Note: the PDK is modified. The flow below ran on ASAP7 with modified .lib files, in which the cells' delays, pin capacitances and power were randomly rescaled. The results are therefore not those of the original ASAP7. The other PDK files (.lef, .gds, wire RC) are unchanged.

$ cat src/rtl/pipe_mux.sv
// pipe_mux: registered N:1 channel multiplexer with a two-entry skid buffer.
//
// An accepted item is the in_data channel picked by sel. If sel does not name
// a real channel, the item is all zeros and the sticky sel_err flag is raised.
// Items go into a main register, which drives out_data/out_valid. A single
// skid register takes the next item while the main register stalls, so
// in_ready is simply "skid empty". This makes in_ready come straight from a
// flop, with no combinational path from in_valid or out_ready.
//
// Parameters
//   DATA_WIDTH  width of each data channel
//   NUM_INPUTS  number of channels (2..16)
//   SEL_WIDTH   select width, must be ceil(log2(NUM_INPUTS))
//   CNT_WIDTH   width of the wrapping transfer counter
//
// Ports
//   clk        clock, rising edge
//   rst_n      asynchronous active-low reset; clears both stored items at once
//   in_data    packed channels, channel i at [i*DATA_WIDTH +: DATA_WIDTH]
//   sel        channel select, sampled together with in_valid
//   in_valid   upstream offers an item
//   in_ready   block can accept an item (skid register empty)
//   out_data   selected data held in the main register
//   out_valid  out_data holds an item that has not been consumed yet
//   out_ready  downstream accepts the item
//   sel_err    sticky flag: an item with an out-of-range select was accepted
//   err_clr    synchronous clear of sel_err (a new error on the same edge wins)
//   xfer_cnt   count of completed output transfers, wraps to zero

module pipe_mux #(
    parameter int DATA_WIDTH = 64,
    parameter int NUM_INPUTS = 4,
    parameter int SEL_WIDTH  = 2,
    parameter int CNT_WIDTH  = 16
) (
    input  logic                             clk,
    input  logic                             rst_n,
    input  logic [NUM_INPUTS*DATA_WIDTH-1:0] in_data,
    input  logic [SEL_WIDTH-1:0]             sel,
    input  logic                             in_valid,
    output logic                             in_ready,
    output logic [DATA_WIDTH-1:0]            out_data,
    output logic                             out_valid,
    input  logic                             out_ready,
    output logic                             sel_err,
    input  logic                             err_clr,
    output logic [CNT_WIDTH-1:0]             xfer_cnt
);

    logic [DATA_WIDTH-1:0] skid_data;
    logic                  skid_valid;
    logic [DATA_WIDTH-1:0] item;
    logic                  sel_hit;
    logic                  accept;
    logic                  drain;

    // sel_hit stays low when sel names no real channel. The item then stays
    // zero and the error flag can be set, without indexing past in_data.
    always_comb begin
        item    = '0;
        sel_hit = 1'b0;
        for (int i = 0; i < NUM_INPUTS; i++) begin
            if (sel == SEL_WIDTH'(i)) begin
                item    = in_data[i*DATA_WIDTH +: DATA_WIDTH];
                sel_hit = 1'b1;
            end
        end
    end

    assign in_ready = ~skid_valid;
    assign accept   = in_valid & ~skid_valid;
    assign drain    = out_valid & out_ready;

    // The skid register is only ever full while the main register is full.
    // When the main register is empty, the new item can therefore go straight
    // into it.
    always_ff @(posedge clk or negedge rst_n) begin
        if (!rst_n) begin
            out_data   <= '0;
            out_valid  <= 1'b0;
            skid_data  <= '0;
            skid_valid <= 1'b0;
        end else if (!out_valid) begin
            if (accept) begin
                out_data  <= item;
                out_valid <= 1'b1;
            end
        end else if (out_ready) begin
            if (skid_valid) begin
                out_data   <= skid_data;
                skid_valid <= 1'b0;
            end else if (accept) begin
                out_data <= item;
            end else begin
                out_valid <= 1'b0;
            end
        end else if (accept) begin
            skid_data  <= item;
            skid_valid <= 1'b1;
        end
    end

    // When a new bad select and err_clr arrive on the same edge, the set wins.
    always_ff @(posedge clk or negedge rst_n) begin
        if (!rst_n) begin
            sel_err <= 1'b0;
        end else if (accept && !sel_hit) begin
            sel_err <= 1'b1;
        end else if (err_clr) begin
            sel_err <= 1'b0;
        end
    end

    always_ff @(posedge clk or negedge rst_n) begin
        if (!rst_n) begin
            xfer_cnt <= '0;
        end else if (drain) begin
            xfer_cnt <= xfer_cnt + CNT_WIDTH'(1);
        end
    end

endmodule

$ cat config.mk
export PLATFORM = asap7
export DESIGN_NAME = pipe_mux
export DESIGN_NICKNAME = d
export VERILOG_FILES = /design/src/rtl/pipe_mux.sv
export SDC_FILE = /design/constraint.sdc
export NUM_CORES = 1
export LEC_CHECK = 0
export BC_NLDM_LIB_FILES = /design/modified/asap7sc7p5t_AO_RVT_FF_nldm_211120.lib /design/modified/asap7sc7p5t_INVBUF_RVT_FF_nldm_220122.lib /design/modified/asap7sc7p5t_OA_RVT_FF_nldm_211120.lib /design/modified/asap7sc7p5t_SIMPLE_RVT_FF_nldm_211120.lib /design/modified/asap7sc7p5t_SEQ_RVT_FF_nldm_220123.lib
export BUFFER_PORTS_ARGS = -buffer_cell BUFx2_ASAP7_75t_R
export CAP_MARGIN = 20
export CORE_MARGIN = 2.5
export CORE_UTILIZATION = 48
export CORNER = BC
export DETAILED_ROUTE_END_ITERATION = 10
export PLACE_DENSITY = 0.79
export SLEW_MARGIN = 20
export SYNTH_ARGS = -nofsm -noshare
export SYNTH_HDL_FRONTEND = slang
export SYNTH_SLANG_ARGS = --single-unit
$ cat constraint.sdc
# times in ps, capacitances in fF
create_clock -name clk -period 240 [get_ports clk]
set_clock_uncertainty 20 [all_clocks]
set_input_delay 12 -clock clk [delete_from_list [all_inputs] [get_ports clk]]
set_output_delay 12 -clock clk [all_outputs]
set_load 0.5 [all_outputs]
$ cat asap7_excerpts/config.mk
# Excerpt of asap7/config.mk
# The design's config.mk overrides what is set with ?=.
export DONT_USE_CELLS          = *x1p*_ASAP7* *xp*_ASAP7*
export DONT_USE_CELLS          += SDF* ICG*
export IO_PLACER_H             ?= M4
export IO_PLACER_V             ?= M5
export PLACE_DENSITY ?= 0.60
export MIN_ROUTING_LAYER       ?= M2
export MIN_CLK_ROUTING_LAYER   ?= M4
export MAX_ROUTING_LAYER       ?= M7
$ cat asap7_excerpts/tech.lef
# Excerpt of asap7/lef/asap7_tech_1x_201209.lef
LAYER M2
  TYPE ROUTING ;
  DIRECTION HORIZONTAL ;
  WIDTH 0.018 ;
  PITCH 0.045 0.036 ;
END M2
LAYER M3
  TYPE ROUTING ;
  DIRECTION VERTICAL ;
  PITCH 0.036 ;
  WIDTH 0.018 ;
END M3
LAYER M4
  TYPE ROUTING ;
  DIRECTION HORIZONTAL ;
  PITCH 0.048 ;
  WIDTH 0.024 ;
END M4
LAYER M5
  TYPE ROUTING ;
  DIRECTION VERTICAL ;
  PITCH 0.048 ;
  WIDTH 0.024 ;
END M5
LAYER M6
  TYPE ROUTING ;
  DIRECTION HORIZONTAL ;
  PITCH 0.064 ;
  WIDTH 0.032 ;
END M6
LAYER M7
  TYPE ROUTING ;
  DIRECTION VERTICAL ;
  PITCH 0.064 ;
  WIDTH 0.032 ;
  TYPE ROUTING ;
  DIRECTION VERTICAL ;
END M7
# Excerpt of asap7/lef/asap7sc7p5t_28_R_1x_220121a.lef
SITE asap7sc7p5t
  CLASS CORE ;
  SIZE 0.054 BY 0.270 ;
END asap7sc7p5t
$ cat asap7_excerpts/setRC.tcl
# Excerpt of asap7/setRC.tcl
# kohm/um and fF/um, for estimates until the routed wires are extracted.
set_layer_rc -layer M2 -resistance 4.62311E-02 -capacitance 1.84542E-01
set_layer_rc -layer M3 -resistance 3.63251E-02 -capacitance 1.53955E-01
set_layer_rc -layer M4 -resistance 2.03083E-02 -capacitance 1.89434E-01
set_layer_rc -layer M5 -resistance 1.93005E-02 -capacitance 1.71593E-01
set_layer_rc -layer M6 -resistance 1.18619E-02 -capacitance 1.76146E-01
set_layer_rc -layer M7 -resistance 1.25311E-02 -capacitance 1.47030E-01
set_wire_rc -signal -resistance 3.23151E-02 -capacitance 1.73323E-01
set_wire_rc -clock -resistance 5.13971E-02 -capacitance 1.44549E-01
$ cat asap7_excerpts/modified/cells.lib
/* Modified .lib (not the original ASAP7 values) */
/* Excerpt of the modified library that the flow read. It holds, for a selection of cell families,
   the type with the most total area after synthesis (run 1). Some cells of the worst setup path
   after synthesis (run 1) are included. Delay tables are given for some arcs of that path, cut to
   the rows and columns near its slews and loads. The other tables are samples, cut to their first
   index points. All files have the units and conditions of the first. Other cells, attributes and
   tables are omitted. */
/* /design/modified/asap7sc7p5t_AO_RVT_FF_nldm_211120.lib (modified) */
library (asap7sc7p5t_AO_RVT_FF_nldm_211120) {
  delay_model : table_lookup;
  capacitive_load_unit (1,ff);
  leakage_power_unit : "1pW";
  time_unit : "1ps";
  voltage_unit : "1V";
  nom_voltage : 0.77;
  lu_table_template (delay_template_7x7_x1) {
    variable_1 : input_net_transition;
    variable_2 : total_output_net_capacitance;
  }
  cell (AO21x1_ASAP7_75t_R) {
    area : 0.08748;
    leakage_power () {
      value : 104.979;
    }
    pin (Y) {
      direction : output;
      function : "(A1 * A2) + (B)";
      timing () {
        related_pin : "A1";
        timing_sense : positive_unate;
        timing_type : combinational;
        cell_rise (delay_template_7x7_x1) {
          index_1 ("5, 10, 20");
          index_2 ("0.72, 1.44");
          values ( \
            "16.2433, 19.2398", \
            "17.3998, 20.4013", \
            "19.3148, 22.3711" \
          );
        }
      }
    }
    pin (A1) {
      direction : input;
      capacitance : 0.818411;
    }
    pin (A2) {
      direction : input;
      capacitance : 0.837108;
    }
    pin (B) {
      direction : input;
      capacitance : 0.837491;
    }
  }
}
/* /design/modified/asap7sc7p5t_INVBUF_RVT_FF_nldm_220122.lib (modified) */
library (asap7sc7p5t_INVBUF_RVT_FF_nldm_211120) {
  lu_table_template (delay_template_7x7_x1) {
    variable_1 : input_net_transition;
    variable_2 : total_output_net_capacitance;
  }
  power_lut_template (power_template_7x7_x1) {
    variable_1 : input_transition_time;
    variable_2 : total_output_net_capacitance;
  }
  cell (BUFx2_ASAP7_75t_R) {
    area : 0.0729;
    leakage_power () {
      value : 107.853;
    }
    pin (Y) {
      direction : output;
      function : "A";
      timing () {
        related_pin : "A";
        timing_sense : positive_unate;
        timing_type : combinational;
        cell_rise (delay_template_7x7_x1) {
          index_1 ("5, 10");
          index_2 ("1.44, 2.88");
          values ( \
            "10.6514, 12.571", \
            "11.9312, 13.846" \
          );
        }
      }
    }
    pin (A) {
      direction : input;
      capacitance : 0.617435;
    }
  }
  cell (INVx1_ASAP7_75t_R) {
    area : 0.04374;
    leakage_power () {
      value : 37.1825;
    }
    pin (Y) {
      direction : output;
      function : "!A";
      timing () {
        related_pin : "A";
        timing_sense : negative_unate;
        timing_type : combinational;
        cell_rise (delay_template_7x7_x1) {
          index_1 ("5, 10, 20");
          index_2 ("0.72, 1.44");
          values ( \
            "6.07471, 8.38454", \
            "7.80342, 10.3514", \
            "10.2499, 13.6344" \
          );
        }
      }
      internal_power () {
        related_pin : "A";
        rise_power (power_template_7x7_x1) {
          index_1 ("5, 10");
          index_2 ("0.72, 1.44");
          values ( \
            "0.257588, 0.265292", \
            "0.248013, 0.25265" \
          );
        }
      }
    }
    pin (A) {
      direction : input;
      capacitance : 0.690553;
    }
  }
}
/* /design/modified/asap7sc7p5t_OA_RVT_FF_nldm_211120.lib (modified) */
library (asap7sc7p5t_OA_RVT_FF_nldm_211120) {
  lu_table_template (delay_template_7x7_x1) {
    variable_1 : input_net_transition;
    variable_2 : total_output_net_capacitance;
  }
  power_lut_template (power_template_7x7_x1) {
    variable_1 : input_transition_time;
    variable_2 : total_output_net_capacitance;
  }
  cell (OA211x2_ASAP7_75t_R) {
    area : 0.11664;
    leakage_power () {
      value : 167.002;
    }
    pin (Y) {
      direction : output;
      function : "(A1 * B * C) + (A2 * B * C)";
      timing () {
        related_pin : "A1";
        timing_sense : positive_unate;
        timing_type : combinational;
        cell_rise (delay_template_7x7_x1) {
          index_1 ("5, 10");
          index_2 ("1.44, 2.88, 5.76");
          values ( \
            "28.4577, 32.6979, 39.7012", \
            "30.5447, 34.6442, 41.6811" \
          );
        }
      }
      internal_power () {
        related_pin : "C";
        when : "(!A1 * A2 * B)";
        rise_power (power_template_7x7_x1) {
          index_1 ("5, 10, 20");
          index_2 ("1.44, 2.88");
          values ( \
            "0.360388, 0.369809", \
            "0.357046, 0.366148", \
            "0.352898, 0.360587" \
          );
        }
      }
    }
    pin (A1) {
      direction : input;
      capacitance : 0.671046;
    }
    pin (A2) {
      direction : input;
      capacitance : 0.70732;
    }
    pin (B) {
      direction : input;
      capacitance : 0.541901;
    }
    pin (C) {
      direction : input;
      capacitance : 0.554604;
    }
  }
}
/* /design/modified/asap7sc7p5t_SIMPLE_RVT_FF_nldm_211120.lib (modified) */
library (asap7sc7p5t_SIMPLE_RVT_FF_nldm_250407) {
  lu_table_template (delay_template_7x7) {
    variable_1 : input_net_transition;
    variable_2 : total_output_net_capacitance;
  }
  cell (AND2x2_ASAP7_75t_R) {
    area : 0.08748;
    cell_leakage_power : 140.74;
    leakage_power () {
      value : 140.74;
    }
    pin (Y) {
      direction : output;
      function : "(A * B)";
      timing () {
        related_pin : "A";
        timing_sense : positive_unate;
        timing_type : combinational;
        cell_rise (delay_template_7x7) {
          index_1 ("5, 10");
          index_2 ("1.44, 2.88");
          values ( \
            "21.4033, 25.0682", \
            "22.8319, 26.4933" \
          );
        }
      }
    }
    pin (A) {
      direction : input;
      capacitance : 0.746496;
    }
    pin (B) {
      direction : input;
      capacitance : 0.761655;
    }
  }
  cell (NAND2x1_ASAP7_75t_R) {
    area : 0.08748;
    cell_leakage_power : 109.534;
    leakage_power () {
      value : 109.534;
    }
    pin (Y) {
      direction : output;
      function : "(!A) + (!B)";
      timing () {
        related_pin : "A";
        timing_sense : negative_unate;
        timing_type : combinational;
        cell_rise (delay_template_7x7) {
          index_1 ("5, 10, 20");
          index_2 ("0.72, 1.44, 2.88");
          values ( \
            "7.98759, 10.0499, 14.0588", \
            "9.6758, 11.7504, 15.7866", \
            "12.6631, 15.1316, 19.3269" \
          );
        }
      }
    }
    pin (A) {
      direction : input;
      capacitance : 1.10056;
    }
    pin (B) {
      direction : input;
      capacitance : 1.10216;
    }
  }
  cell (NOR2x1_ASAP7_75t_R) {
    area : 0.08748;
    cell_leakage_power : 38.5332;
    leakage_power () {
      value : 38.5332;
    }
    pin (Y) {
      direction : output;
      function : "(!A * !B)";
      timing () {
        related_pin : "A";
        timing_sense : negative_unate;
        timing_type : combinational;
        cell_rise (delay_template_7x7) {
          index_1 ("5, 10");
          index_2 ("0.72, 1.44");
          values ( \
            "5.69748, 7.28375", \
            "6.72087, 8.35777" \
          );
        }
      }
    }
    pin (A) {
      direction : input;
      capacitance : 1.18749;
    }
    pin (B) {
      direction : input;
      capacitance : 1.20357;
    }
  }
  cell (OR3x1_ASAP7_75t_R) {
    area : 0.08748;
    cell_leakage_power : 80.8154;
    leakage_power () {
      value : 80.8154;
    }
    pin (Y) {
      direction : output;
      function : "(A) + (B) + (C)";
    }
    pin (A) {
      direction : input;
      capacitance : 0.810582;
    }
    pin (B) {
      direction : input;
      capacitance : 0.760352;
    }
    pin (C) {
      direction : input;
      capacitance : 0.801372;
    }
  }
  cell (OR4x1_ASAP7_75t_R) {
    area : 0.10206;
    pin (Y) {
      direction : output;
      function : "(A) + (B) + (C) + (D)";
      timing () {
        related_pin : "A";
        timing_sense : positive_unate;
        timing_type : combinational;
        cell_fall (delay_template_7x7) {
          index_1 ("20, 40, 80");
          index_2 ("1.44, 2.88");
          values ( \
            "40.2124, 46.8777", \
            "47.2817, 54.0669", \
            "57.6489, 64.413" \
          );
        }
      }
      timing () {
        related_pin : "D";
        timing_sense : positive_unate;
        timing_type : combinational;
        cell_fall (delay_template_7x7) {
          index_1 ("10, 20");
          index_2 ("0.72, 1.44");
          values ( \
            "37.3068, 41.3902", \
            "39.4456, 43.5402" \
          );
        }
      }
    }
    pin (A) {
      direction : input;
      capacitance : 0.814593;
    }
    pin (B) {
      direction : input;
      capacitance : 0.76092;
    }
    pin (C) {
      direction : input;
      capacitance : 0.759294;
    }
    pin (D) {
      direction : input;
      capacitance : 0.781749;
    }
  }
  cell (TIEHIx1_ASAP7_75t_R) {
    area : 0.04374;
    cell_leakage_power : 0.977276;
    leakage_power () {
      value : 0.977276;
    }
    pin (H) {
      direction : output;
      function : "1";
    }
  }
  cell (XNOR2x2_ASAP7_75t_R) {
    area : 0.16038;
    cell_leakage_power : 183.694;
    leakage_power () {
      value : 183.694;
    }
    pin (Y) {
      direction : output;
      function : "(A * B) + (!A * !B)";
      timing () {
        related_pin : "B";
        timing_sense : non_unate;
        timing_type : combinational;
        cell_rise (delay_template_7x7) {
          index_1 ("10, 20");
          index_2 ("1.44, 2.88, 5.76");
          values ( \
            "24.5752, 27.1359, 31.7315", \
            "27.552, 30.1111, 34.7102" \
          );
        }
      }
    }
    pin (A) {
      direction : input;
      capacitance : 1.51514;
    }
    pin (B) {
      direction : input;
      capacitance : 1.42008;
    }
  }
}
/* /design/modified/asap7sc7p5t_SEQ_RVT_FF_nldm_220123.lib (modified) */
library (asap7sc7p5t_SEQ_RVT_FF_nldm_220123) {
  lu_table_template (delay_template_7x7) {
    variable_1 : input_net_transition;
    variable_2 : total_output_net_capacitance;
  }
  power_lut_template (passive_power_template_7x1) {
    variable_1 : input_transition_time;
  }
  cell (DFFASRHQNx1_ASAP7_75t_R) {
    area : 0.37908;
    leakage_power () {
      value : 234.525;
    }
    pin (QN) {
      direction : output;
      function : "IQN";
      timing () {
        related_pin : "CLK";
        timing_sense : non_unate;
        timing_type : rising_edge;
        cell_fall (delay_template_7x7) {
          index_1 ("5, 10");
          index_2 ("2.88, 5.76, 11.52");
          values ( \
            "40.6782, 49.0592, 62.5754", \
            "42.0162, 50.3947, 63.9103" \
          );
        }
      }
    }
    pin (CLK) {
      direction : input;
      capacitance : 0.699381;
      internal_power () {
        when : "(!D * !RESETN * !SETN * !QN)";
        rise_power (passive_power_template_7x1) {
          index_1 ("5, 10, 20");
          values ( \
            "0.3345, 0.32966, 0.324972" \
          );
        }
      }
    }
    pin (D) {
      direction : input;
      capacitance : 0.866566;
    }
    pin (RESETN) {
      direction : input;
      capacitance : 1.11604;
    }
    pin (SETN) {
      direction : input;
      capacitance : 1.6186;
    }
    ff (IQN,IQNN) {
      clear : "!SETN";
      clocked_on : "CLK";
      next_state : "!D";
      preset : "!RESETN";
    }
  }
}
(results with the modified .lib)
## Yosys cells after proc, flatten, opt, wreduce, memory -nomap -nowiden

Index checks and enable logic that the tools add are counted.

- Output and inout port bits: 83
- Bits of input ports: 263
- Bits in registers: 147

- Mux-type cells: 20
- Reduce and logical (&&, ||, !) cells: 7
- $add $sub $neg: 1
- Bitwise gates (word level): 4
- Equality and inequality tests: 4

Operator list:

| cell | number |
|---|---|
| $mux W64 | 8 |
| $add A16 B1 Y16 const B | 1 |
| $mux W1 | 12 |
| $eq A2 B2 Y1 const B | 2 |
| $reduce_bool A2 Y1 | 2 |
| $reduce_and A3 Y1 | 1 |
| $and A1 B1 Y1 | 2 |
| $eq A2 B1 Y1 const B | 1 |
| $logic_not A2 Y1 | 1 |
| $ne A2 B1 Y1 const B | 1 |
| $not A1 Y1 | 2 |
| $reduce_and A2 Y1 | 1 |
| $logic_and A1 B1 Y1 | 1 |
| $logic_not A1 Y1 | 1 |

## Logic depth before layout (Yosys ltp)

Gate-level depths: netlist (run 1).

- Depth in word-level cells: 9
- Mapped depth: 8
- Depth with buffers taken out: 4

## Worst setup path after synthesis (run 1)

OpenSTA, ideal clock, no wires.

- Path kind: reg-to-reg
- From: register xfer_cnt[8]
- To: register xfer_cnt[15]
- Path buffers: 0
- Data arrival time: 202.3 ps
- Data required time: 207.1 ps
- Setup slack: 4.8 ps
- Stages on the path, launching flop included: 5
- Cells stage by stage: DFFASRHQNx1 > OR4x1 > OR3x1 > OR4x1 > XNOR2x2

- Longest elaborated chain between the ends: 1

Ends and longest elaborated chain:

| what | line | RTL |
|---|---|---|
| start: declaration | 47 | `output logic [CNT_WIDTH-1:0] xfer_cnt` |
| start signal: assignment | 118 | `xfer_cnt <= xfer_cnt + CNT_WIDTH'(1);` |
| $add A16 B1 Y16 | 118 |  |

No other way between the ends.
A chain may end at the register's enable or synchronous reset.

## Final worst setup path (run 1)

- From: register out_valid
- To: register out_data[24]

- Longest elaborated chain between the ends: 1
- Elaborated cells between the ends (all ways): 2
- Classes of those cells: eq/ne: 1; mux: 1

Ends and longest elaborated chain:

| what | line | RTL |
|---|---|---|
| start: declaration | 43 | `output logic out_valid,` |
| start signal: assignment | 80 | `out_valid <= 1'b0;` |
| start signal: assignment | 86 | `out_valid <= 1'b1;` |
| start signal: assignment | 95 | `out_valid <= 1'b0;` |
| $ne A2 B1 Y1 (no source line) / $mux W64 (equally long branches) | -- |  |
| end signal: assignment | 85 | `out_data <= item;` |
| end signal: assignment | 90 | `out_data <= skid_data;` |
| end signal: assignment | 93 | `out_data <= item;` |
| end: declaration | 42 | `output logic [DATA_WIDTH-1:0] out_data,` |

Several ways; a longest one is shown, not always the timed one.

## Cells and area after synthesis (run 1), for the excerpt's cell types

Cells by type:

| cell type | number | area of all instances (um2) |
|---|---|---|
| DFFASRHQNx1 | 146 | 55.346 |
| OA211x2 | 100 | 11.664 |
| INVx1 | 210 | 9.185 |
| NAND2x1 | 102 | 8.923 |
| AO21x1 | 84 | 7.348 |
| BUFx2 | 70 | 5.103 |
| OR3x1 | 43 | 3.762 |
| NOR2x1 | 30 | 2.624 |
| XNOR2x2 | 14 | 2.245 |
| AND2x2 | 6 | 0.525 |
| OR4x1 | 5 | 0.510 |
| TIEHIx1 | 1 | 0.044 |
| types not in the excerpt (12) | 217 | 27.483 |
| total | 1028 | 134.763 |

## Cell delays on the worst setup path before layout (run 1)

OpenSTA, ideal clock, no wires.

- Path kind: reg-to-reg
- Clock arrival at the launching flip-flop: 0.0 ps

Arc by arc:

| cell type | timing arc | edge in and out | slew at the input (ps) | output load (fF) | cell delay (ps) |
|---|---|---|---|---|---|
| DFFASRHQNx1 | CLK->QN | rise->fall | 0.0 | 5.54 | 47.1 |
| OR4x1 | A->Y | fall->fall | 34.3 | 2.38 | 49.7 |
| OR3x1 | C->Y | fall->fall | 26.6 | 1.58 | 37.2 |
| OR4x1 | D->Y | fall->fall | 18.5 | 1.29 | 42.3 |
| XNOR2x2 | B->Y | fall->rise | 18.3 | 0.87 | 26.0 |

- Data arrival time: 202.3 ps
- Data required time: 207.1 ps
- Setup slack: 4.8 ps

(results with the modified .lib)
==> results.yml, run 1 <==
yosys:
  netlist_area_sq_um: 135
  ys_seq_area_frac: 0.411
  synth_area_per_cell_sq_um: 0.131
  synth.distinct_cells: 24
  synth_cells: 1028
  yosys_warnings: 1
  ys_ff_latch: 146
clock_tree:
  htreeDepth: 4
  clock_sinks: 146
  clk_pin_slew_ps: 12
  clockBufferDepth: 2
  cts_buffers: 17
  cts-root-buf: "BUFx4"
  cts_tree: "done"
  insertion_delay_ps: 53
worst_hold_path:
  hold_class: "in2reg"
  hold_start: "in_data[250]"
grt:
  grt_overflow: 0
  grt_use_total: 0.102
  grt_pass1_vias: 11285
  grt_first_pass_wirelength_um: 6200
  grt_max_degree: 65
worst_setup_path:
  crit_fanout: 29
  critPathRequiredTime_ps: 260
  critPathKind: "reg2reg"
  cpPeakStageDelay_ps: 47
  crit_path_start_kind: "flop"
  crit_family: "compound AO/OA/AOI/OAI gates"
  cp.arrival_ps: 253
  critPathBufInv: 1
  critPathSlowestCell: "AO32x1"
  critical_path.cell_chain: "OR2x6 -> OAI21x1 -> BUFx6f -> AO32x1 -> AOI21x1"
  r2r_start: "out_valid"
  worstSetupStartpoint: "out_valid"
  cp-end-kind: "flop"
drt:
  drtAntennaViolNets: 0
  drtPass1Iterations: 4
  vias_per_cell: 6.85
  wl_um: 4120
  vias: 12207
  drc_errors: 0
  drt_iter0_drc: 345
  wl_per_cell_um: 2.31
timing:
  post-route-period-util: 0.973
  drv_slew: 0
  hold_violations: 0
  tightest_slew_ps: 108
  slew-limit-headroom: 0.664
  setup-tns-final_ps: 0
  fin_crit_ps: 234
  rsz0062_at_grt: "false"
  max_freq_ghz: 4.28
  setup_viol_count_final: 0
placed_design:
  gp_congestion: 0.552
  io_buffers: 343
  place_inst: 1614
  dp_hpwl_um: 3190
final_layout:
  fin_cells: 1783
  final_nets: 1911
  drive_above_1_share: 0.441
  diodes: 0
  area_growth_pct: 38.6
power_and_ir_drop:
  p_int_mw: 3.81
  power_frac_seq: 0.333
  clock_power_share: 0.200
  vdd_ir_drop_max_v: 0.0139
  power_frac_comb: 0.468
  power.net_switching_mw: 2.16
  switching_share: 0.362
  p_per_area_mw_per_mm2: 32000
  power.leakage_nw: 118
die:
  io_pins: 346
  die_h_um: 21.8
  die_area_sq_um: 473
  core_sq_um: 275
  initial_core_util: 0.490
  dieWidth_um: 21.8
  row_count: 61
job:
  max_cap_violations: 0
run_status:
  status: "complete, no violations"
## repair_timing
action / CTS / global route
setup buffers: 0 / 1
setup endpoints to repair: 0 / 21
resized for setup: 0 / 2
endpoints found under the hold margin: 189 / 1
hold buffers: 135 / 1
## per-layer routing
metal / track usage / wire length (um)
M7: 0 / 0
M6: 0 / 0
M5: 0.0507 / 330
M4: 0.0594 / 661
M3: 0.197 / 1900
M2: 0.196 / 1230
## layout make-up
cell class	instances	area, sq um
flip-flops and latches	146	55.3
clock buffers	19	3.95
multi-input cells	587	64.1
inverters	211	9.26
repair buffers	538	41.4
fillers	1370	88.1
clock inverters	13	2.67
well taps	122	3.56
tie cells	147	6.43
## registers in the layout, summed over array words and instances, names as in the netlist
name,cells
out_valid,1
xfer_cnt,16
skid_valid,1
out_data,64
skid_data,64
## cell usage in the layout, fill, tap and decap left out, types with 29 or more instances in the layout
cell type / count
NAND2x1: 101
BUFx2: 477
OA211x2: 100
INVx1: 209
DFFASRHQNx1: 146
TIEHIx1: 146
NOR2x1: 30
AO21x1: 84
AOI221x1: 36
OAI21x1: 67
OA21x2: 36
AOI21x1: 29
OR3x1: 43
BUFx3: 37
## path summary, 6_finish.rpt
| check | to | slack (ps) | cells after the start |
|---|---|---|---|
| setup / recovery | out_data[24] | 6 | 5 |
| setup reg to reg | out_data[24] | 6 | 5 |
| hold / removal | skid_data[58] | 0.9 | 5 |
| max in group asynchronous | skid_data[14] | 142 | 8 |
| min in group asynchronous | out_data[38] | 6 | 7 |
| hold reg to reg | skid_data[34] | 22 | 1 |
## synthesized netlist by cell type, drive strengths merged
| master | count | area [sq um] |
|---|---|---|
| INV | 211 | 9.24 |
| DFFASRHQN | 146 | 55.3 |
| NAND2 | 102 | 8.92 |
| OA211 | 100 | 11.7 |
| AO21 | 84 | 7.35 |
| BUF | 82 | 6.21 |
| OAI21 | 67 | 7.81 |
| OR3 | 43 | 3.76 |
| AOI221 | 36 | 7.35 |
| OA21 | 36 | 3.67 |
| NOR2 | 30 | 2.62 |
| AOI21 | 29 | 3.38 |
| AO32 | 28 | 3.27 |
| XNOR2 | 14 | 2.25 |
| AND2 | 7 | 0.671 |
| OR4 | 5 | 0.510 |
| OR5 | 4 | 0.467 |
| OR2 | 2 | 0.175 |
| TIEHI | 1 | 0.0437 |
| TIELO | 1 | 0.0437 |
## worst reg2reg max path, delay by kind of cell, from the launching register on
kind,cells,stage delay (ps)
compound gates,3,104
flops,1,44
simple gates,1,33
buf+inv,1,20
## through the flow
step	hold WS, ps	setup WS [ps]	utilization	area [sq um]	power [mW]
after detailed placement	6.88	11.8	0.619	170	4.71
after floorplan	-22.7	4.81	-	141	3.92
after CTS	0.00935	7.66	0.678	186	5.98
final	0.911	6.46	0.679	187	5.98
after global placement	5.92	14.5	0.619	170	4.68
after global routing	0.539	0.175	0.679	187	6.15
## cells by family after synthesis
group                     after synthesis  share of synthesized area
AOI/OAI and AO/OA                     380                      0.330
xor gates and xnor gates               14                     0.0167
buffers and inverters                 293                      0.115
DFF                                   146                      0.411
other                                   2                   0.000649
and+or+nand+nor                       193                      0.127
## power by group through the flow
stage	combinational [mW]	sequential, mW	clock (mW)
after floorplan	1.93	1.98	0
after global placement	2.68	2.00	0
after detailed placement	2.71	2.00	0
after CTS	2.80	1.99	1.20
after global routing	2.91	2.01	1.23
final	2.79	1.99	1.19
Note: power is estimated with default switching activity, not from simulation.
==> run 2: changes to the inputs <==
--- a/config.mk
+++ b/config.mk
@@ -8,11 +8,12 @@
 export BC_NLDM_LIB_FILES = /design/modified/asap7sc7p5t_AO_RVT_FF_nldm_211120.lib /design/modified/asap7sc7p5t_INVBUF_RVT_FF_nldm_220122.lib /design/modified/asap7sc7p5t_OA_RVT_FF_nldm_211120.lib /design/modified/asap7sc7p5t_SIMPLE_RVT_FF_nldm_211120.lib /design/modified/asap7sc7p5t_SEQ_RVT_FF_nldm_220123.lib
 export BUFFER_PORTS_ARGS = -buffer_cell BUFx2_ASAP7_75t_R
 export CAP_MARGIN = 20
-export CORE_MARGIN = 2.5
 export CORE_UTILIZATION = 48
 export CORNER = BC
 export DETAILED_ROUTE_END_ITERATION = 10
+export MAX_ROUTING_LAYER = M5
 export PLACE_DENSITY = 0.79
+export REMOVE_ABC_BUFFERS = 1
 export SLEW_MARGIN = 20
 export SYNTH_ARGS = -nofsm -noshare
 export SYNTH_HDL_FRONTEND = slang
(results with the modified .lib)
==> run 2 against run 1 <==
  * The run now ends with setup timing unresolved
  * Non-clock buffer count decreased by 17
  * Count of clock-buffer cells in the layout rose by 3
  * First-iteration DRC count fell by 27%
  * Clock power increased by 13%
  * Worst hold slack improved by 0.20 ps
  * Core utilization fell by 0.60 points
  * Via count fell by 3.6%
  * Flip-flop and latch count did not move
  * Die area shrank 26%
  * Register-to-register slack worse by 7 ps
  * Final cell count fell by 1.1%
  * Critical endpoint is now skid_data[30]
  * Largest power group unchanged
==> results.yml, run 2 (same netlist as run 1, synthesis figures left out) <==
clock_tree:
  clk_pin_slew_ps: 14
  cts_buffers: 17
  clock_sinks: 146
  cts_tree: "done"
  clockBufferDepth: 2
  cts_setup_buffers: 0
  htreeDepth: 4
  insertion_delay_ps: 53
  cts-root-buf: "BUFx4"
timing:
  hold_violations: 0
  max_freq_ghz: 4.16
  post-route-period-util: 1.00
  drv_slew: 0
  fin_ws_ps: -0.357
  slew-limit-headroom: 0.532
  fin_crit_ps: 240
  hold_ws_ps: 1.11
  setup-tns-final_ps: -0.357
  tightest_slew_ps: 150
  setup_viol_count_final: 1
  rsz0062_at_grt: "false"
worst_setup_path:
  critPathRequiredTime_ps: 258
  r2r_slack_ps: -0.4
  cp.arrival_ps: 258
  critPathKind: "reg2reg"
  r2r_start: "skid_valid"
  crit_path_start_kind: "flop"
  r2r_cells: 4
  r2r_end: "skid_data[30]"
  crit_fanout: 36
  cp-end-kind: "flop"
drt:
  vias: 11769
  drt_iter0_drc: 251
  drc_errors: 0
  wl_um: 3410
  dr_wl_m4_um: 446
  highest_layer: "M5"
  drtPass1Iterations: 4
  m3WireLength_um: 1680
  wl_m2_um: 1080
  drtAntennaViolNets: 0
  vias_per_cell: 6.68
  wl_per_cell_um: 1.93
die:
  die_area_sq_um: 352
  core_sq_um: 275
  die_h_um: 18.8
  initial_core_util: 0.490
  io_pins: 346
  row_count: 61
  dieWidth_um: 18.8
grt:
  grt_max_degree: 65
  grt_use_total: 0.154
  grt_overflow: 0
  grt_pass1_vias: 11581
  grt_first_pass_wirelength_um: 5390
placed_design:
  io_buffers: 343
  gp_congestion: 0.614
  place_inst: 1609
  dp_hpwl_um: 2520
final_layout:
  reg_top3: "out_data x64, skid_data x64, xfer_cnt x16"
  mostFrequentLayoutCell: "BUFx2"
  final.fill_count: 1494
  diodes: 0
  area_growth_pct: 37.3
  final_util: 0.673
  final_nets: 1894
  drive_above_1_share: 0.434
  layout_common_cells: "466 x BUFx2, 209 x INVx1, 146 x DFFASRHQNx1, 146 x TIEHIx1, 101 x NAND2x1"
  fin_cells: 1763
run_status:
  status: "finished with violations"
  violations: "setup timing"
worst_hold_path:
  min_delay_worst_endpoint: "out_data[19]"
  hold_class: "in2reg"
  hold_start: "in_data[83]"
  min_path_cells: 5
job:
  max_cap_violations: 0
power_and_ir_drop:
  finalPower_mw: 6.09
  vdd_ir_drop_max_v: 0.0142
  p_per_area_mw_per_mm2: 32900
  power.leakage_nw: 117
==> run 2: report_power, final <==
group	leakage (nW)	internal, mW	switching (mW)
Clock	7.23	0.869	0.483
Sequential	21.3	1.61	0.371
Combinational	88.4	1.50	1.25
==> run 2: worst max-delay path by stage <==
stage / start / to / slack, ps / cells past startpoint
after floorplan: out_valid / out_data[24] / -260 / 4
after global placement: xfer_cnt[10] / xfer_cnt[15] / 14 / 4
after detailed placement: xfer_cnt[10] / xfer_cnt[15] / 11 / 4
after CTS: xfer_cnt[10] / xfer_cnt[15] / 10 / 4
after global routing: xfer_cnt[10] / xfer_cnt[15] / 4 / 4
final: skid_valid / skid_data[30] / -0.4 / 4
==> run 2: area by class of cell <==
class	count	area (sq um)	share of cell area
Clock inverter	7	1.68	0.00906
Tie cell	147	6.43	0.0347
Tap cell	122	3.56	0.0192
Clock buffer	22	5.26	0.0284
Inverter	211	9.26	0.0500
Timing Repair Buffer	521	39.6	0.214
Multi-Input combinational cell	587	64.0	0.346
Sequential cell	146	55.3	0.299
==> run 2: per-layer routing <==
| layer | vias up | track usage |
|---|---|---|
| M1 | 4529 | - |
| M2 | 6176 | 0.247 |
| M3 | 865 | 0.248 |
| M4 | 199 | 0.0430 |
| M5 | 0 | 0.0391 |
| M6 | 0 | - |
| M7 | - | - |
==> run 2: repair_timing <==
action / 4_1_cts / 5_1_grt
hold buffers: 122 / 3
endpoints found under the setup margin: 0 / 0
endpoints found under the hold margin: 228 / 4
resized for setup: 0 / 0
==> run 2: worst max-delay path, stage by stage, from the launching register on <==
cell	delay, ps
DFFASRHQNx1	41
AND2x4	35
AND2x2	30
BUFx6f	16
OAI21x1	37
==> run 2: metrics by stage <==
stage	setup slack (ps)	area (sq um)
global route	3.55	185
finish	-0.357	185
CTS	9.75	185
floorplan	-260	135
global placement	13.9	169
detailed placement	11.0	169
==> run 3: changes to the inputs <==
--- a/config.mk
+++ b/config.mk
@@ -8,11 +8,11 @@
 export BC_NLDM_LIB_FILES = /design/modified/asap7sc7p5t_AO_RVT_FF_nldm_211120.lib /design/modified/asap7sc7p5t_INVBUF_RVT_FF_nldm_220122.lib /design/modified/asap7sc7p5t_OA_RVT_FF_nldm_211120.lib /design/modified/asap7sc7p5t_SIMPLE_RVT_FF_nldm_211120.lib /design/modified/asap7sc7p5t_SEQ_RVT_FF_nldm_220123.lib
 export BUFFER_PORTS_ARGS = -buffer_cell BUFx2_ASAP7_75t_R
 export CAP_MARGIN = 20
-export CORE_UTILIZATION = 48
+export CORE_UTILIZATION = 57
 export CORNER = BC
 export DETAILED_ROUTE_END_ITERATION = 10
 export MAX_ROUTING_LAYER = M5
-export PLACE_DENSITY = 0.79
+export PLACE_DENSITY = 0.88
 export REMOVE_ABC_BUFFERS = 1
 export SLEW_MARGIN = 20
 export SYNTH_ARGS = -nofsm -noshare
==> constraint.sdc (replaced) <==
# times in ps, capacitances in fF
create_clock -name clk -period 282 [get_ports clk]
set_clock_uncertainty 20 [all_clocks]
set_input_delay 14.1 -clock clk [delete_from_list [all_inputs] [get_ports clk]]
set_output_delay 14.1 -clock clk [all_outputs]
set_load 0.5 [all_outputs]
(results with the modified .lib)
==> run 3 against run 2 <==
  * The run now ends clean
  * Critical path depth grew 1
  * Combinational power shrank 19%
  * Sequential power shrank 14%
  * Critical path type unchanged
==> results.yml, run 3 (same netlist as run 1, synthesis figures left out) <==
worst_setup_path:
  crit_path_start_kind: "flop"
  critPathKind: "reg2reg"
  r2r_cells: 5
  r2r_slack_ps: 21
  r2r_start: "out_valid"
  critPathRequiredTime_ps: 300
  crit_fanout: 31
  cp.arrival_ps: 278
  r2r_end: "out_data[16]"
  cp-end-kind: "flop"
drt:
  wl_m2_um: 1050
  m3WireLength_um: 1630
  drc_errors: 0
  drtPass1Iterations: 4
  wl_um: 3370
  drt_iter0_drc: 312
  drtAntennaViolNets: 0
  vias: 11626
  dr_wl_m4_um: 475
  wl_per_cell_um: 1.99
  vias_per_cell: 6.88
timing:
  setup_viol_count_final: 0
  drv_slew: 0
  rsz0062_at_grt: "false"
  fin_crit_ps: 261
  hold_violations: 0
  slew-limit-headroom: 0.686
  max_freq_ghz: 3.83
  tightest_slew_ps: 100
  post-route-period-util: 0.925
  hold_ws_ps: 0.344
clock_tree:
  htreeDepth: 4
  clockBufferDepth: 2
  cts-root-buf: "BUFx4"
  cts_tree: "done"
  insertion_delay_ps: 53
  cts_setup_buffers: 0
  cts_buffers: 17
  clock_sinks: 146
  clk_pin_slew_ps: 11
run_status:
  status: "complete, no violations"
final_layout:
  layout_common_cells: "418 x BUFx2, 211 x INVx1, 146 x DFFASRHQNx1, 146 x TIEHIx1, 101 x NAND2x1"
  diodes: 0
  drive_above_1_share: 0.410
  mostFrequentLayoutCell: "BUFx2"
  area_growth_pct: 33.6
  final_util: 0.777
  final_nets: 1830
  reg_top3: "out_data x64, skid_data x64, xfer_cnt x16"
power_and_ir_drop:
  vdd_ir_drop_max_v: 0.0107
  p_per_area_mw_per_mm2: 27900
  power.leakage_nw: 112
die:
  die_area_sq_um: 302
  initial_core_util: 0.581
  dieWidth_um: 17.4
  io_pins: 346
  die_h_um: 17.4
  core_sq_um: 232
  row_count: 56
job:
  max_cap_violations: 0
worst_hold_path:
  min_path_cells: 4
  hold_class: "in2reg"
  hold_start: "sel[1]"
  min_delay_worst_endpoint: "out_data[22]"
grt:
  grt_pass1_vias: 11148
  grt_use_total: 0.177
  grt_max_degree: 50
  grt_overflow: 0
  grt_first_pass_wirelength_um: 5360
placed_design:
  dp_hpwl_um: 2460
  io_buffers: 343
  gp_congestion: 0.600
-- run 3: cell types whose count changed in the layout (fill, tap and decap cells not counted) --
cell / change
INVx1: +2
CKINVDCx6p67: -3
INVx3: +2
CKINVDCx5p33: +4
BUFx3: -18
INVx5: -1
BUFx2: -48
-- run 3: metal layers --
layer,track usage,vias to the layer above,share of wire
M5,0.0498,0,0.063
M6,-,0,0
M4,0.0467,214,0.14
M2,0.297,6035,0.31
M7,-,-,0
M3,0.274,974,0.48
M1,-,4403,-
-- run 3: worst max-delay path by stage --
stage          startpoint            to  slack (ps)  cells past startpoint
2_1_floorplan   out_valid  out_data[24]        -218                      4
3_3_place_gp    out_valid  out_data[61]          37                      5
3_5_place_dp    out_valid  out_data[58]          31                      5
4_1_cts         out_valid  out_data[61]          28                      5
5_1_grt         out_valid   out_data[9]          16                      5
6_report        out_valid  out_data[16]          21                      5
-- run 3: where the power goes --
group	switching, mW	internal [mW]	total [mW]
clock	0.411	0.667	1.08
combinational	1.03	1.22	2.24
sequential	0.340	1.37	1.71
-- run 3: critical path: stages, from the launching register on --
cell and delay, ps:
DFFASRHQNx1 38, OR2x2 50, OAI21x1 35, BUFx6f 24
AO32x1 48, AOI21x1 16
-- run 3: stage by stage --
stage / setup TNS, ps / setup slack (ps) / cells / cell area (sq um) / power [mW]
global route: 0 / 15.5 / 1691 / 180 / 5.17
detailed placement: 0 / 31.3 / 1583 / 168 / 3.92
floorplan: -21750 / -218 / 1091 / 135 / 3.32
finish: 0 / 21.2 / 1691 / 180 / 5.03
global placement: 0 / 37.4 / 1583 / 168 / 3.88
CTS: 0 / 28.2 / 1691 / 180 / 5.03
-- run 3: repair_timing --
item | CTS | global route
endpoints found under the hold margin | 210 | 0
setup endpoints to repair | 0 | 0
hold buffers | 77 | 0
gates resized for setup | 0 | 0
-- run 3: area by class of cell --
type | count | area [sq um]
Inverter | 211 | 9.26
Tie cell | 147 | 6.43
Clock buffer | 20 | 4.68
Clock inverter | 11 | 2.04
Sequential cell | 146 | 55.3
Tap cell | 112 | 3.27
Fill cell | 1081 | 51.8
Timing Repair Buffer | 457 | 35.1
Multi-Input combinational cell | 587 | 64.0
